<file path="src/rtl/uart_seq_pkg.sv">
// Shared constants for the UART/ALU sequencer: FSM state codes, default widths, ALU opcodes.
// Latency: n/a (package only).
// Backpressure: n/a (package only).
package uart_seq_pkg;

  localparam int NB_STATE    = 3;
  localparam int NB_DATA_DEF = 8;
  localparam int NB_OP_DEF   = 6;

  typedef enum logic [NB_STATE-1:0] {
    ST_WAIT_A  = 3'd0,
    ST_WAIT_B  = 3'd1,
    ST_WAIT_OP = 3'd2,
    ST_EXEC    = 3'd3,
    ST_SEND    = 3'd4,
    ST_WAIT_TX = 3'd5
  } state_t;

  // Opcodes understood by the ALU; the sequencer forwards them untouched.
  localparam logic [NB_OP_DEF-1:0] OP_ADD = 6'b100000;
  localparam logic [NB_OP_DEF-1:0] OP_SUB = 6'b100010;
  localparam logic [NB_OP_DEF-1:0] OP_AND = 6'b100100;
  localparam logic [NB_OP_DEF-1:0] OP_OR  = 6'b100101;
  localparam logic [NB_OP_DEF-1:0] OP_XOR = 6'b100110;
  localparam logic [NB_OP_DEF-1:0] OP_SRA = 6'b000011;
  localparam logic [NB_OP_DEF-1:0] OP_SRL = 6'b000010;
  localparam logic [NB_OP_DEF-1:0] OP_NOR = 6'b100111;

endpackage

</file>
<file path="src/rtl/uart_seq_timeout.sv">
// Clearable up-counter flagging when the inter-byte idle window has been used up.
// Latency: o_terminal is a compare on the registered count, valid the cycle the count lands.
// Backpressure: none; clear has priority over enable, counting stops only via clear.
module uart_seq_timeout #(
  parameter int NB_TIMEOUT    = 20,
  parameter int TIMEOUT_TICKS = 1000000
) (
  input  logic i_clock,
  input  logic i_reset,
  input  logic i_clear,
  input  logic i_enable,
  output logic o_terminal
);

  localparam logic [NB_TIMEOUT-1:0] LAST_TICK = NB_TIMEOUT'(TIMEOUT_TICKS - 1);

  logic [NB_TIMEOUT-1:0] count;

  // Count idle cycles; any clear request restarts the window.
  always_ff @(posedge i_clock) begin
    if (i_reset || i_clear) begin
      count <= '0;
    end else if (i_enable) begin
      count <= count + NB_TIMEOUT'(1);
    end
  end

  assign o_terminal = (count == LAST_TICK);

endmodule

</file>
<file path="src/rtl/uart_alu_sequencer.sv">
// Collects A, B, opcode bytes from uart_rx, lets the ALU settle one cycle, then hands the result to uart_tx.
// Latency: opcode strobe at edge T -> o_tx_start/o_tx_data valid during T+1..T+2.
// Backpressure: bytes arriving in EXEC/SEND/WAIT_TX are dropped; waits for i_tx_done before the next transaction.
// Optional inter-byte timeout enabled by defining UART_SEQ_TIMEOUT_EN.
module uart_alu_sequencer
  import uart_seq_pkg::*;
#(
  parameter int NB_DATA       = NB_DATA_DEF,
  parameter int NB_OP         = NB_OP_DEF,
  parameter int NB_TIMEOUT    = 20,
  parameter int TIMEOUT_TICKS = 1000000
) (
  input  logic               i_clock,
  input  logic               i_reset,
  input  logic [NB_DATA-1:0] i_rx_data,
  input  logic               i_rx_done,
  input  logic [NB_DATA-1:0] i_alu_result,
  input  logic               i_tx_done,
  output logic [NB_DATA-1:0] o_alu_a,
  output logic [NB_DATA-1:0] o_alu_b,
  output logic [NB_OP-1:0]   o_alu_op,
  output logic [NB_DATA-1:0] o_tx_data,
  output logic               o_tx_start,
  output logic               o_busy,
  output logic               o_err_timeout
);

  state_t state;
  logic   timeout_hit;

`ifdef UART_SEQ_TIMEOUT_EN
  logic waiting_byte;
  logic cnt_clear;
  logic cnt_terminal;

  // Only the gaps inside a transaction are timed; the first byte may take forever.
  assign waiting_byte = (state == ST_WAIT_B) || (state == ST_WAIT_OP);
  // Restart on any byte, outside the timed states, and right after firing.
  assign cnt_clear    = i_rx_done || !waiting_byte || cnt_terminal;
  // A byte arriving on the terminal cycle wins over the timeout.
  assign timeout_hit  = waiting_byte && cnt_terminal && !i_rx_done;

  uart_seq_timeout #(
    .NB_TIMEOUT   (NB_TIMEOUT),
    .TIMEOUT_TICKS(TIMEOUT_TICKS)
  ) u_timeout (
    .i_clock   (i_clock),
    .i_reset   (i_reset),
    .i_clear   (cnt_clear),
    .i_enable  (waiting_byte),
    .o_terminal(cnt_terminal)
  );

  // One-cycle error pulse coincident with the abort back to WAIT_A.
  always_ff @(posedge i_clock) begin
    if (i_reset) begin
      o_err_timeout <= 1'b0;
    end else begin
      o_err_timeout <= timeout_hit;
    end
  end
`else
  assign timeout_hit   = 1'b0;
  assign o_err_timeout = 1'b0;
`endif

  // Main sequencer: capture operands, hold them through transmit, latch the result.
  always_ff @(posedge i_clock) begin
    if (i_reset) begin
      state     <= ST_WAIT_A;
      o_alu_a   <= '0;
      o_alu_b   <= '0;
      o_alu_op  <= '0;
      o_tx_data <= '0;
    end else begin
      case (state)
        ST_WAIT_A: begin
          if (i_rx_done) begin
            o_alu_a <= i_rx_data;
            state   <= ST_WAIT_B;
          end
        end
        ST_WAIT_B: begin
          if (i_rx_done) begin
            o_alu_b <= i_rx_data;
            state   <= ST_WAIT_OP;
          end else if (timeout_hit) begin
            state <= ST_WAIT_A;
          end
        end
        ST_WAIT_OP: begin
          if (i_rx_done) begin
            o_alu_op <= i_rx_data[NB_OP-1:0];
            state    <= ST_EXEC;
          end else if (timeout_hit) begin
            state <= ST_WAIT_A;
          end
        end
        ST_EXEC: begin
          o_tx_data <= i_alu_result;
          state     <= ST_SEND;
        end
        ST_SEND: begin
          state <= ST_WAIT_TX;
        end
        ST_WAIT_TX: begin
          if (i_tx_done) begin
            state <= ST_WAIT_A;
          end
        end
        default: begin
          state <= ST_WAIT_A;
        end
      endcase
    end
  end

  // Decoded straight from the state register so both are glitch-free.
  assign o_tx_start = (state == ST_SEND);
  assign o_busy     = (state != ST_WAIT_A);

endmodule

</file>
<file path="config.mk">
export PLATFORM = ihp-sg13g2
export DESIGN_NAME = uart_alu_sequencer
export DESIGN_NICKNAME = d
export VERILOG_FILES = /design/src/rtl/uart_seq_pkg.sv /design/src/rtl/uart_seq_timeout.sv /design/src/rtl/uart_alu_sequencer.sv
export SDC_FILE = /design/constraint.sdc
export NUM_CORES = 1
export LEC_CHECK = 0
export BUFFER_PORTS_ARGS = -buffer_cell sg13g2_buf_2
export CAP_MARGIN = 20
export CORE_MARGIN = 20
export CORE_UTILIZATION = 41
export DETAILED_ROUTE_END_ITERATION = 12
export PLACE_DENSITY = 0.66
export SLEW_MARGIN = 10
export SYNTH_ARGS = -nofsm -noshare
export SYNTH_HDL_FRONTEND = slang
export SYNTH_SLANG_ARGS = --single-unit
export TNS_END_PERCENT = 50
</file>
<file path="constraint.sdc">
create_clock -name i_clock -period 2.2 [get_ports i_clock]
set_input_delay 0.11 -clock i_clock [delete_from_list [all_inputs] [get_ports i_clock]]
set_output_delay 0.11 -clock i_clock [all_outputs]
set_load 0.02 [all_outputs]
</file>
After elaboration in Yosys (flattened, before gate mapping)

Index checks and enable logic that the tools add are counted.

Output and inout bits: 33
Logic and storage cells: 25
Flip-flop bits (word level): 33
Bits in read-only memories: 0
Latch bits: 0
Memories: 0
Bits of input ports: 20
Memory bits (writable): 0

Reductions and logical operators: 6
Add/subtract/negate cells: 0
Shift operators: 0
Mux-type cells: 5
Divide/modulo/power cells: 0
Equal/unequal tests: 9
Multiply operators: 0
Bitwise gates (word level): 0
Order comparisons: 0

Operators with widths:

| cell               | count |
|---|---|
| $pmux 3 s6         | 1 |
| $mux 3             | 4 |
| $ne 2x2->1 const B | 4 |
| $eq 3x2->1 const B | 2 |
| $eq 3x3->1 const B | 2 |
| $reduce_and 2->1   | 3 |
| $reduce_and 4->1   | 1 |
| $eq 3x1->1 const B | 1 |
| $logic_not 3->1    | 1 |
| $reduce_bool 3->1  | 1 |

Depth between registers and ports, before layout

Gate-level depths: netlist (run 1).

Depth in word-level cells: 3
Mapped depth: 6
Mapped depth without buffers: 3

Worst setup path after synthesis (run 1)

No wires, ideal clock.

Path kind: reg2reg
Start point: register state[1]
End point: register o_alu_b[0]
Required time: 2.078 ns
Period minus slack after synthesis: 0.836 ns
Setup slack: 1.364 ns
Arrival: 0.714 ns
Stages on the path, launching flop included: 7
Buffers on the path: 3
Library setup time: 0.122 ns
Cells stage by stage: dfrbpq_1 buf_8 nor2b_2 buf_8 and2_2 buf_8 mux2_1

Longest elaborated chain between the ends: 2

RTL lines:

| what                              | RTL line                 | source |
|---|---|---|
| start, declared                   | uart_alu_sequencer.sv:28 | `state_t state;` |
| start signal, assigned            | uart_alu_sequencer.sv:70 | `state <= ST_WAIT_A;` |
| start signal, assigned            | uart_alu_sequencer.sv:80 | `state <= ST_WAIT_B;` |
| start signal, assigned            | uart_alu_sequencer.sv:86 | `state <= ST_WAIT_OP;` |
| $eq 3x1->1                        | uart_alu_sequencer.sv:76 | `case (state)` |
| $reduce_and 2->1 (no source line) | -                        |  |
| end signal, assigned              | uart_alu_sequencer.sv:85 | `o_alu_b <= i_rx_data;` |
| end, declared                     | uart_alu_sequencer.sv:20 | `output logic [NB_DATA-1:0] o_alu_b,` |

No other way between the ends.
A chain may end at the register's enable or synchronous reset.

Final worst setup path (run 1)

Start point: register state[0]
End point: output port o_busy

Longest elaborated chain between the ends: 1

RTL lines:

| what              | RTL line                  | source |
|---|---|---|
| $reduce_bool 3->1 | uart_alu_sequencer.sv:120 | `assign o_busy = (state != ST_WAIT_A);` |
| end, declared     | uart_alu_sequencer.sv:24  | `output logic o_busy,` |

No other way between the ends.

==> flow_summary_export.csv, run 1 <==
group,metric,value,unit
routing,final_routed_wirelength,5490,um
timing,achievable-frequency,967,MHz
floorplan,std_cell_rows,21,
critical_path,worstSetupStartpointType,"flip-flop",
final_layout,design.final.nets,265,
power_and_ir_drop,worst_ir_drop_vdd,2360,uV
timing,fin_worst_skew,0.00424,ns
floorplan,chipWidth,124,um
routing,drt-vias-per-instance,4.91,
clocking,post_cts_hold_buffer_count,0,
clocking,path_clk_slew,0.04,ns
clocking,clk_path_buf_depth,2,
clocking,cts-htree-levels,3,
routing,final_antenna_net_count,0,
final_layout,n_antenna_cell,0,
clocking,postCtsSetupRepairBufs,0,
routing,wire_per_inst,22.0,um
power_and_ir_drop,powerDensity,345,nW/um2
logic_synthesis,postSynthCellCount,151,
place,post-dp-hpwl,4500,um
clocking,cts_inserted_buffers,9,
logic_synthesis,ys_warn_count,1,
global_routing,gr-total-overflow,0,
clocking,clock_tree.root_cell,"sg13g2_buf_4",
routing,drc,0,
routing,highest-signal-layer,"Metal4",
clocking,resized_after_cts,0,
logic_synthesis,ys_ff_latch,33,
logic_synthesis,syn-cell-area,2880,um2
final_layout,fraction_of_layout_instances_using_a_drive_strength_above_1,25.6,%
timing,max_slew_margin,91.2,%
logic_synthesis,avgSynthCellArea,19.1,um2
floorplan,tap_cells,0,
global_routing,grt_pass1_wl,8280,um
run_status,status,"finished clean",
global_routing,grt_max_degree,9,
timing,fin_crit_sh,47.0,%
routing,dr_wl_metal4,30,um
final_layout,layout_commonest_cell,"sg13g2_buf_2",
timing,report.final.hold_viol_count,0,
routing,detail_route.wirelength.metal2,2950,um
job,cap_viol_max_count,0,
final_layout,final_core_util,55.5,%
power_and_ir_drop,p_total,0.00127,W
critical_path,endpoint_kind,"primary output",
routing,initialDrtViolationCount,38,
global_routing,first_global_vias,1300,
floorplan,dieArea,15300,um2
place,place_congestion,0.526,
timing,fanout_violations,0,
routing,via_count_of_the_routed_design,1228,
global_routing,initial_antenna_violation_count,0,
floorplan,boundaryPins,53,
routing,detailedRoute.firstPassIterationCount,4,
critical_path,timing.critical_path.arrival,0.92,ns
logic_synthesis,synth.lib_cells_used.distinct,25,
critical_path,timing_worst_setup_path_type,"flip-flop to primary output",
final_layout,mostFrequentLayoutCells,"sg13g2_buf_2, sg13g2_dfrbpq_1, sg13g2_tiehi",
critical_path,crit_required,2.09,ns
final_layout,area.growth.synth_to_final,27.6,%
power_and_ir_drop,leakage,203,nW
critical_path,crit_fanout,8,
clocking,clock_latency,0.23,ns
critical_path,rr_worst_depth,5,
timing,final_period_minus_worst_setup_slack,1.03,ns
timing,finalSetupTns,0,ns
floorplan,dieHeight,124,um
clocking,clock_tree_from_tritoncts,"done",
timing,worst_slew_pin_slew,0.222,ns
place,port_buffers,51,
min_path,count_of_cells_along_the_worst_hold_path,3,
timing,timing.final.max_slew_violations,0,
routing,route.metal3.wl,2510,um
floorplan,initial_core_util,43.5,%
global_routing,grt_use_total,5.09,%
min_path,hold_path_class,"primary input to flip-flop",
timing,setup_violations,0,
timing,rsz0062_at_grt,"false",
logic_synthesis,synth.yosys.seq_area_share,56.1,%
clocking,cts.sink_count,33,
floorplan,design.core.area,6630,um2
flip-flops by register name, summed over array words and instances, names as in the netlist:
signal and flops:
o_tx_data 8, state 3, o_alu_op 6, o_alu_a 8, o_alu_b 8
area by class of cell:
type | count | area [um2]
flip-flops and latches | 33 | 1620
clock inverters | 7 | 38.1
tie cells | 34 | 247
multi-input cells | 102 | 1080
fillers | 370 | 2950
repair buffers | 64 | 557
clock buffers | 9 | 131
inverters | 1 | 5.44
worst max-delay path: stages, from the launching register on:
cell	delay (ns)
sg13g2_dfrbpq_1	0.24
sg13g2_nor2_2	0.07
sg13g2_buf_1	0.17
sg13g2_nand2b_1	0.10
sg13g2_buf_2	0.11
logic make-up after synthesis:
family          count (synthesis)  share of synthesized area, %
simple gates                   53                          17.1
compound gates                 33                          10.5
mux                            16                          10.1
flops                          33                          56.1
other cells                     2                         0.504
buf+inv                        14                          5.79
cell usage after synthesis:
cell type,number,area [um2]
sg13g2_nor3_1,2,18.1
sg13g2_buf_2,2,18.1
sg13g2_buf_4,2,29.0
sg13g2_a21oi_1,18,163
sg13g2_nand2_1,2,14.5
sg13g2_buf_8,3,70.8
sg13g2_inv_1,1,5.44
sg13g2_nor2_1,1,7.26
sg13g2_nand2b_1,1,9.07
sg13g2_tielo,1,7.26
sg13g2_and2_1,1,9.07
sg13g2_tiehi,1,7.26
sg13g2_nand2b_2,1,14.5
sg13g2_nand3b_1,1,12.7
sg13g2_nor2_2,1,10.9
sg13g2_mux2_1,16,290
sg13g2_and2_2,1,10.9
sg13g2_a22oi_1,1,10.8
sg13g2_o21ai_1,14,127
sg13g2_buf_1,6,43.5
sg13g2_nand3_1,14,127
sg13g2_dfrbpq_1,33,1620
sg13g2_or2_1,1,9.07
sg13g2_nor2b_2,1,12.7
sg13g2_nor2b_1,26,236
path summary, 6_finish.rpt:
check,start,to,slack (ns)
setup reg to reg,state[0],o_alu_op[3],1.17
hold reg to reg,o_alu_a[1],o_alu_a[1],0.31
setup / recovery,state[0],o_busy,1.17
hold / removal,i_rx_data[7],o_alu_a[7],0.06
metal layers:
layer,GRT usage [%],vias to the layer above
Metal5,0,-
Metal4,0,0
Metal3,8.09,12
Metal2,12.9,513
Metal1,-,703
where the power goes:
group          total, W  internal, W  switching, W
clock          0.000304     0.000159      0.000145
sequential     0.000848     0.000839    0.00000911
combinational  0.000117    0.0000498     0.0000668
total           0.00127      0.00105      0.000221
per-stage QoR:
step                      worst slack (ns)  area, um2  hold slack [ns]  cells
final                                 1.17       3680           0.0647    250
after global routing                  1.07       3680           0.0585    250
after CTS                             1.18       3680           0.0619    250
after floorplan                       1.36       3110            0.219    183
after detailed placement              1.20       3510            0.298    234
after global placement                1.23       3510            0.297    234
Power figures use the tool's default switching activity.
==> run 2: changes to the inputs <==
--- a/config.mk
+++ b/config.mk
@@ -5,12 +5,13 @@
 export SDC_FILE = /design/constraint.sdc
 export NUM_CORES = 1
 export LEC_CHECK = 0
+export ABC_AREA = 1
 export BUFFER_PORTS_ARGS = -buffer_cell sg13g2_buf_2
 export CAP_MARGIN = 20
 export CORE_MARGIN = 20
 export CORE_UTILIZATION = 41
 export DETAILED_ROUTE_END_ITERATION = 12
-export PLACE_DENSITY = 0.66
+export PLACE_DENSITY = 0.7
 export SLEW_MARGIN = 10
 export SYNTH_ARGS = -nofsm -noshare
 export SYNTH_HDL_FRONTEND = slang
==> constraint.sdc (replaced) <==
create_clock -name i_clock -period 0.85 [get_ports i_clock]
set_input_delay 0.0425 -clock i_clock [delete_from_list [all_inputs] [get_ports i_clock]]
set_output_delay 0.0425 -clock i_clock [all_outputs]
set_load 0.02 [all_outputs]
==> flow_summary_export.csv, run 2 <==
group,metric,value,unit
logic_synthesis,ys_warn_count,1,
clocking,cts_inserted_buffers,9,
run_status,status,"finished clean",
critical_path,timing_worst_setup_path_type,"flip-flop to flip-flop",
place,post-dp-hpwl,4490,um
routing,initialDrtViolationCount,34,
final_layout,area.growth.synth_to_final,42.8,%
logic_synthesis,most_frequently_used_cell_type_in_the_post_synthesis_netlist,"sg13g2_dfrbpq_1",
power_and_ir_drop,sequentialPowerShare,64.5,%
timing,report.final.hold_viol_count,0,
logic_synthesis,syn-cell-area,2720,um2
floorplan,std_cell_rows,20,
place,place_congestion,0.532,
floorplan,design.core.area,6130,um2
final_layout,fill_cells,343,
critical_path,endpoint_kind,"flip-flop",
critical_path,worstSetupStartpointType,"flip-flop",
power_and_ir_drop,leakage,159,nW
global_routing,grt_use_total,5.41,%
routing,detailedRoute.firstPassIterationCount,4,
min_path,hp-start,"i_rx_data[6]",
clocking,clock_tree.root_cell,"sg13g2_buf_4",
power_and_ir_drop,comb_power_share,13.4,%
clocking,path_clk_slew,0.04,ns
routing,wire_per_inst,19.3,um
critical_path,worstReg2RegStart,"state[1]",
floorplan,dieHeight,122,um
final_layout,n_antenna_cell,0,
timing,max_slew_margin,93.2,%
clocking,cts.sink_count,33,
floorplan,initial_core_util,44.4,%
logic_synthesis,synth.lib_cells_used.distinct,22,
global_routing,gr-total-overflow,0,
routing,drc,0,
clocking,clock_latency,0.22,ns
place,port_buffers,51,
timing,finalHoldWorstSlack,0.0314,ns
routing,final_routed_wirelength,5580,um
timing,final_period_minus_worst_setup_slack,0.815,ns
routing,via_count_of_the_routed_design,1353,
timing,fin_crit_sh,95.8,%
floorplan,chipWidth,122,um
power_and_ir_drop,powerDensity,917,nW/um2
clocking,clock_tree_from_tritoncts,"done",
logic_synthesis,synth_area_leader_cell,"sg13g2_dfrbpq_1",
logic_synthesis,synth_flop_type,"sg13g2_dfrbpq_1",
power_and_ir_drop,worst_ir_drop_vdd,8590,uV
place,dp_slack,0.0215,ns
timing,fanout_violations,0,
global_routing,grt_pass1_wl,8370,um
final_layout,finish.instance_area,3890,um2
logic_synthesis,synthDominantCellAreaShare,59.4,%
final_layout,reg_top3,"o_alu_a: 8 flops, o_alu_b: 8 flops, o_tx_data: 8 flops",
logic_synthesis,synth.top_cells.by_area,"sg13g2_dfrbpq_1, sg13g2_a21oi_1, sg13g2_o21ai_1",
job,cap_viol_max_count,0,
logic_synthesis,synth_common_cells,"sg13g2_dfrbpq_1, sg13g2_a21oi_1, sg13g2_inv_1",
critical_path,crit_required,0.95,ns
timing,setup_slack,0.0353,ns
logic_synthesis,avgSynthCellArea,16.4,um2
global_routing,first_global_vias,1349,
floorplan,dieArea,14800,um2
power_and_ir_drop,internal_power,0.00287,W
clocking,clk_path_buf_depth,2,
floorplan,boundaryPins,53,
final_layout,area.sequential,1620,um2
logic_synthesis,ys_ff_latch,33,
clocking,cts-htree-levels,3,
routing,drt-vias-per-instance,4.68,
timing,fin_worst_skew,0.00424,ns
critical_path,critPathLaunch,"state[1]",
power_and_ir_drop,power.net_switching,0.000697,W
timing,achievable-frequency,1230,MHz
logic_synthesis,postSynthCellCount,166,
place,detailed_place.area,3480,um2
critical_path,crit_fanout,5,
min_path,hold_path_class,"primary input to flip-flop",
timing,worst_slew_pin_slew,0.170,ns
final_layout,mostFrequentLayoutCells,"sg13g2_buf_2, sg13g2_tiehi, sg13g2_inv_1",
timing,timing.final.max_slew_violations,0,
floorplan,tap_cells,0,
final_layout,design.final.nets,304,
global_routing,initial_antenna_violation_count,0,
final_layout,fraction_of_layout_instances_using_a_drive_strength_above_1,30.4,%
timing,rsz0062_at_grt,"true",
power_and_ir_drop,swShare,19.5,%
critical_path,timing.critical_path.arrival,0.91,ns
logic_synthesis,synth.yosys.seq_area_share,59.4,%
power_and_ir_drop,power_frac_clock,22.2,%
global_routing,grt_max_degree,9,
final_layout,layout_commonest_cell,"sg13g2_buf_2",
final_layout,multi_input_comb_area,876,um2
routing,final_antenna_net_count,0,
timing,setup_violations,0,
[run 2: cell type report]
cell class	instances	share of cell area, %
clock buffers	9	3.36
tie cells	34	6.35
multi-input cells	96	22.5
inverters	27	4.11
flip-flops and latches	33	41.7
clock inverters	7	0.980
repair buffers	83	21.0
[run 2: logic make-up after synthesis]
kind of cell	share of synthesized area [%]
DFF	59.4
other	0.533
AOI/OAI and AO/OA	16.5
and+or+nand+nor	14.5
buffers and inverters	9.13
[run 2: critical path: stages (launching register included)]
cell and delay (ns):
sg13g2_dfrbpq_2 0.23, sg13g2_inv_4 0.05, sg13g2_nor3_2 0.14, sg13g2_buf_2 0.14, sg13g2_o21ai_1 0.08, sg13g2_a21oi_2 0.06
[run 2: worst paths after layout]
path	endpoint	slack, ns	cells past startpoint
hold / removal	o_alu_b[6]	0.03	3
setup / recovery	o_tx_data[7]	0.04	5
hold reg to reg	o_alu_op[3]	0.29	2
setup reg to reg	o_tx_data[7]	0.04	5
[run 2: timing repair]
action,in CTS,in global routing
setup endpoints to repair,1,29
hold buffers,9,0
pin swaps,0,2
resized for setup,1,16
setup buffers,0,4
endpoints found under the hold margin,10,0
[run 2: routing by layer]
metal | vias to the layer above | routed length [um] | track usage, %
Metal5 | - | 0 | 0
Metal2 | 571 | 2980 | 13.5
Metal4 | 0 | 32 | 0
Metal1 | 769 | - | -
Metal3 | 13 | 2570 | 8.69
[run 2: power groups by stage]
stage | logic [W] | clock network (W) | registers [W]
floorplan | 0.000189 | 0 | 0.00238
global placement | 0.000421 | 0 | 0.00232
detailed placement | 0.000426 | 0 | 0.00232
CTS | 0.000453 | 0.000816 | 0.00230
global route | 0.000525 | 0.000894 | 0.00231
finish | 0.000477 | 0.000790 | 0.00230
[run 2: stage by stage]
step / setup TNS (ns) / util (%) / total power [W] / cells
6_report: 0 / 63.4 / 0.00357 / 289
3_5_place_dp: 0 / 56.8 / 0.00275 / 260
5_1_grt: -0.192 / 63.4 / 0.00373 / 289
2_1_floorplan: 0 / - / 0.00257 / 198
4_1_cts: 0 / 62.0 / 0.00357 / 285
3_3_place_gp: 0 / 56.8 / 0.00274 / 260
==> run 3: changes to the inputs <==
==> constraint.sdc (replaced) <==
create_clock -name i_clock -period 0.85 [get_ports i_clock]
set_input_delay 0.17 -clock i_clock [delete_from_list [all_inputs] [get_ports i_clock]]
set_output_delay 0.17 -clock i_clock [all_outputs]
set_load 0.02 [all_outputs]
==> flow_summary_export.csv, run 3 (synthesis gave the netlist of run 2 again) <==
group,metric,value,unit
final_layout,multi_input_comb_area,902,um2
critical_path,endpoint_kind,"flip-flop",
clocking,cts_inserted_buffers,9,
timing,rsz0062_at_grt,"true",
routing,drt-vias-per-instance,4.66,
routing,final_routed_wirelength,5920,um
timing,timing.final.max_slew_violations,0,
timing,setup_violations,26,
global_routing,initial_antenna_violation_count,0,
global_routing,first_global_vias,1430,
timing,setup_slack,-0.0635,ns
routing,wire_per_inst,20.2,um
power_and_ir_drop,power.net_switching,0.000728,W
clocking,clock_tree_from_tritoncts,"done",
final_layout,reg_top3,"o_alu_a: 8 flops, o_alu_b: 8 flops, o_tx_data: 8 flops",
timing,report.final.hold_viol_count,0,
global_routing,grt_pass1_wl,8890,um
run_status,status,"finished with violations",
floorplan,boundaryPins,53,
floorplan,tap_cells,0,
clocking,clock_latency,0.22,ns
place,dpl.cell_count,262,
routing,final_antenna_net_count,0,
clocking,clk_path_buf_depth,2,
timing,achievable-frequency,1090,MHz
clocking,post_cts_hold_buffer_count,0,
global_routing,gr-total-overflow,0,
final_layout,design.final.nets,308,
final_layout,area.growth.synth_to_final,44.6,%
place,port_buffers,51,
power_and_ir_drop,worst_ir_drop_vdd,8210,uV
power_and_ir_drop,sequentialPowerShare,63.5,%
clocking,clock_tree.root_cell,"sg13g2_buf_4",
routing,detail_route.wirelength.metal2,3120,um
final_layout,fill_cells,333,
min_path,count_of_cells_along_the_worst_hold_path,2,
final_layout,layout_commonest_cell,"sg13g2_buf_2",
floorplan,initial_core_util,44.4,%
routing,dr_wl_metal4,98,um
job,cap_viol_max_count,0,
critical_path,crit_fanout,7,
min_path,hold_path_class,"primary input to flip-flop",
timing,fanout_violations,0,
final_layout,n_antenna_cell,0,
timing,fin_worst_skew,0.0101,ns
critical_path,worstSetupStartpointType,"flip-flop",
floorplan,dieArea,14800,um2
power_and_ir_drop,leakage,157,nW
timing,finalHoldWorstSlack,0.0912,ns
power_and_ir_drop,internal_power,0.00288,W
final_layout,final_core_util,64.2,%
floorplan,chipWidth,122,um
critical_path,crit_required,0.95,ns
clocking,path_clk_slew,0.05,ns
power_and_ir_drop,p_total,0.00361,W
timing,max_slew_margin,92.6,%
timing,final_period_minus_worst_setup_slack,0.914,ns
power_and_ir_drop,powerDensity,916,nW/um2
floorplan,design.core.area,6130,um2
routing,detailedRoute.firstPassIterationCount,4,
critical_path,rr_worst_depth,6,
power_and_ir_drop,swShare,20.2,%
clocking,cts.sink_count,33,
run_status,violations,"negative setup slack",
power_and_ir_drop,power_frac_clock,22.3,%
place,place_congestion,0.531,
routing,initialDrtViolationCount,50,
power_and_ir_drop,comb_power_share,14.1,%
critical_path,timing.critical_path.arrival,1.01,ns
floorplan,std_cell_rows,20,
critical_path,timing_worst_setup_path_type,"flip-flop to flip-flop",
timing,worst_slew_pin_slew,0.186,ns
global_routing,grt_max_degree,9,
final_layout,fraction_of_layout_instances_using_a_drive_strength_above_1,34.8,%
place,post-dp-hpwl,4520,um
timing,finalSetupTns,-0.772,ns
clocking,cts-htree-levels,3,
floorplan,dieHeight,122,um
global_routing,grt_use_total,5.72,%
routing,route.metal3.wl,2700,um
final_layout,mostFrequentLayoutCells,"sg13g2_buf_2, sg13g2_tiehi, sg13g2_inv_1",
routing,drc,0,
final_layout,finish.cell_count_without_fillers,293,
routing,via_count_of_the_routed_design,1365,
final_layout,area.sequential,1620,um2
timing,fin_crit_sh,107,%
run 3: worst paths after layout:
kind	start	end	slack, ns
worst max-delay path	state[2]	o_alu_a[7]	-0.06
worst min-delay path	i_reset	state[2]	0.09
worst max register to register	state[2]	o_alu_a[7]	-0.06
worst min register to register	o_alu_op[1]	o_alu_op[1]	0.29
run 3: cell type report:
class / count / area share, %
clock buffer: 9 / 3.32
timing repair buffer: 87 / 21.2
inverter: 27 / 4.15
tie: 34 / 6.26
multi-input combinational: 96 / 22.9
sequential: 33 / 41.2
clock inverter: 7 / 0.967
run 3: through the flow:
stage	setup WS, ns	cell area, um2
3_5_place_dp	-0.00448	3500
4_1_cts	-0.0613	3830
2_1_floorplan	0.00328	2960
6_report	-0.0635	3940
3_3_place_gp	0.0296	3500
5_1_grt	-0.133	3940
run 3: what timing repair did:
action                                  in CTS  in global routing
setup buffers                               13                  3
endpoints found under the setup margin      14                 35
pin swaps                                    5                  5
gates resized for setup                     11                 20
run 3: critical path, stage by stage (launching register included):
cell and delay (ns):
sg13g2_dfrbpq_2 0.20, sg13g2_nor2_2 0.07, sg13g2_buf_1 0.08, sg13g2_nand3_1 0.14, sg13g2_buf_2 0.15, sg13g2_o21ai_1 0.11, sg13g2_a21oi_1 0.05
run 3: power by group through the flow:
| stage | Sequential, W | Clock, W | Combinational (W) |
|---|---|---|---|
| finish | 0.00229 | 0.000806 | 0.000511 |
| global route | 0.00230 | 0.000898 | 0.000564 |
| CTS | 0.00229 | 0.000822 | 0.000477 |
| detailed placement | 0.00232 | 0 | 0.000434 |
| global placement | 0.00232 | 0 | 0.000428 |
| floorplan | 0.00238 | 0 | 0.000189 |
run 3: layer usage:
metal | track usage [%] | up-vias | share of wire (%)
Metal3 | 9.66 | 20 | 46
Metal4 | 0.0656 | 0 | 1.7
Metal2 | 13.6 | 568 | 53
Metal5 | 0 | - | 0
Metal1 | - | 777 | -
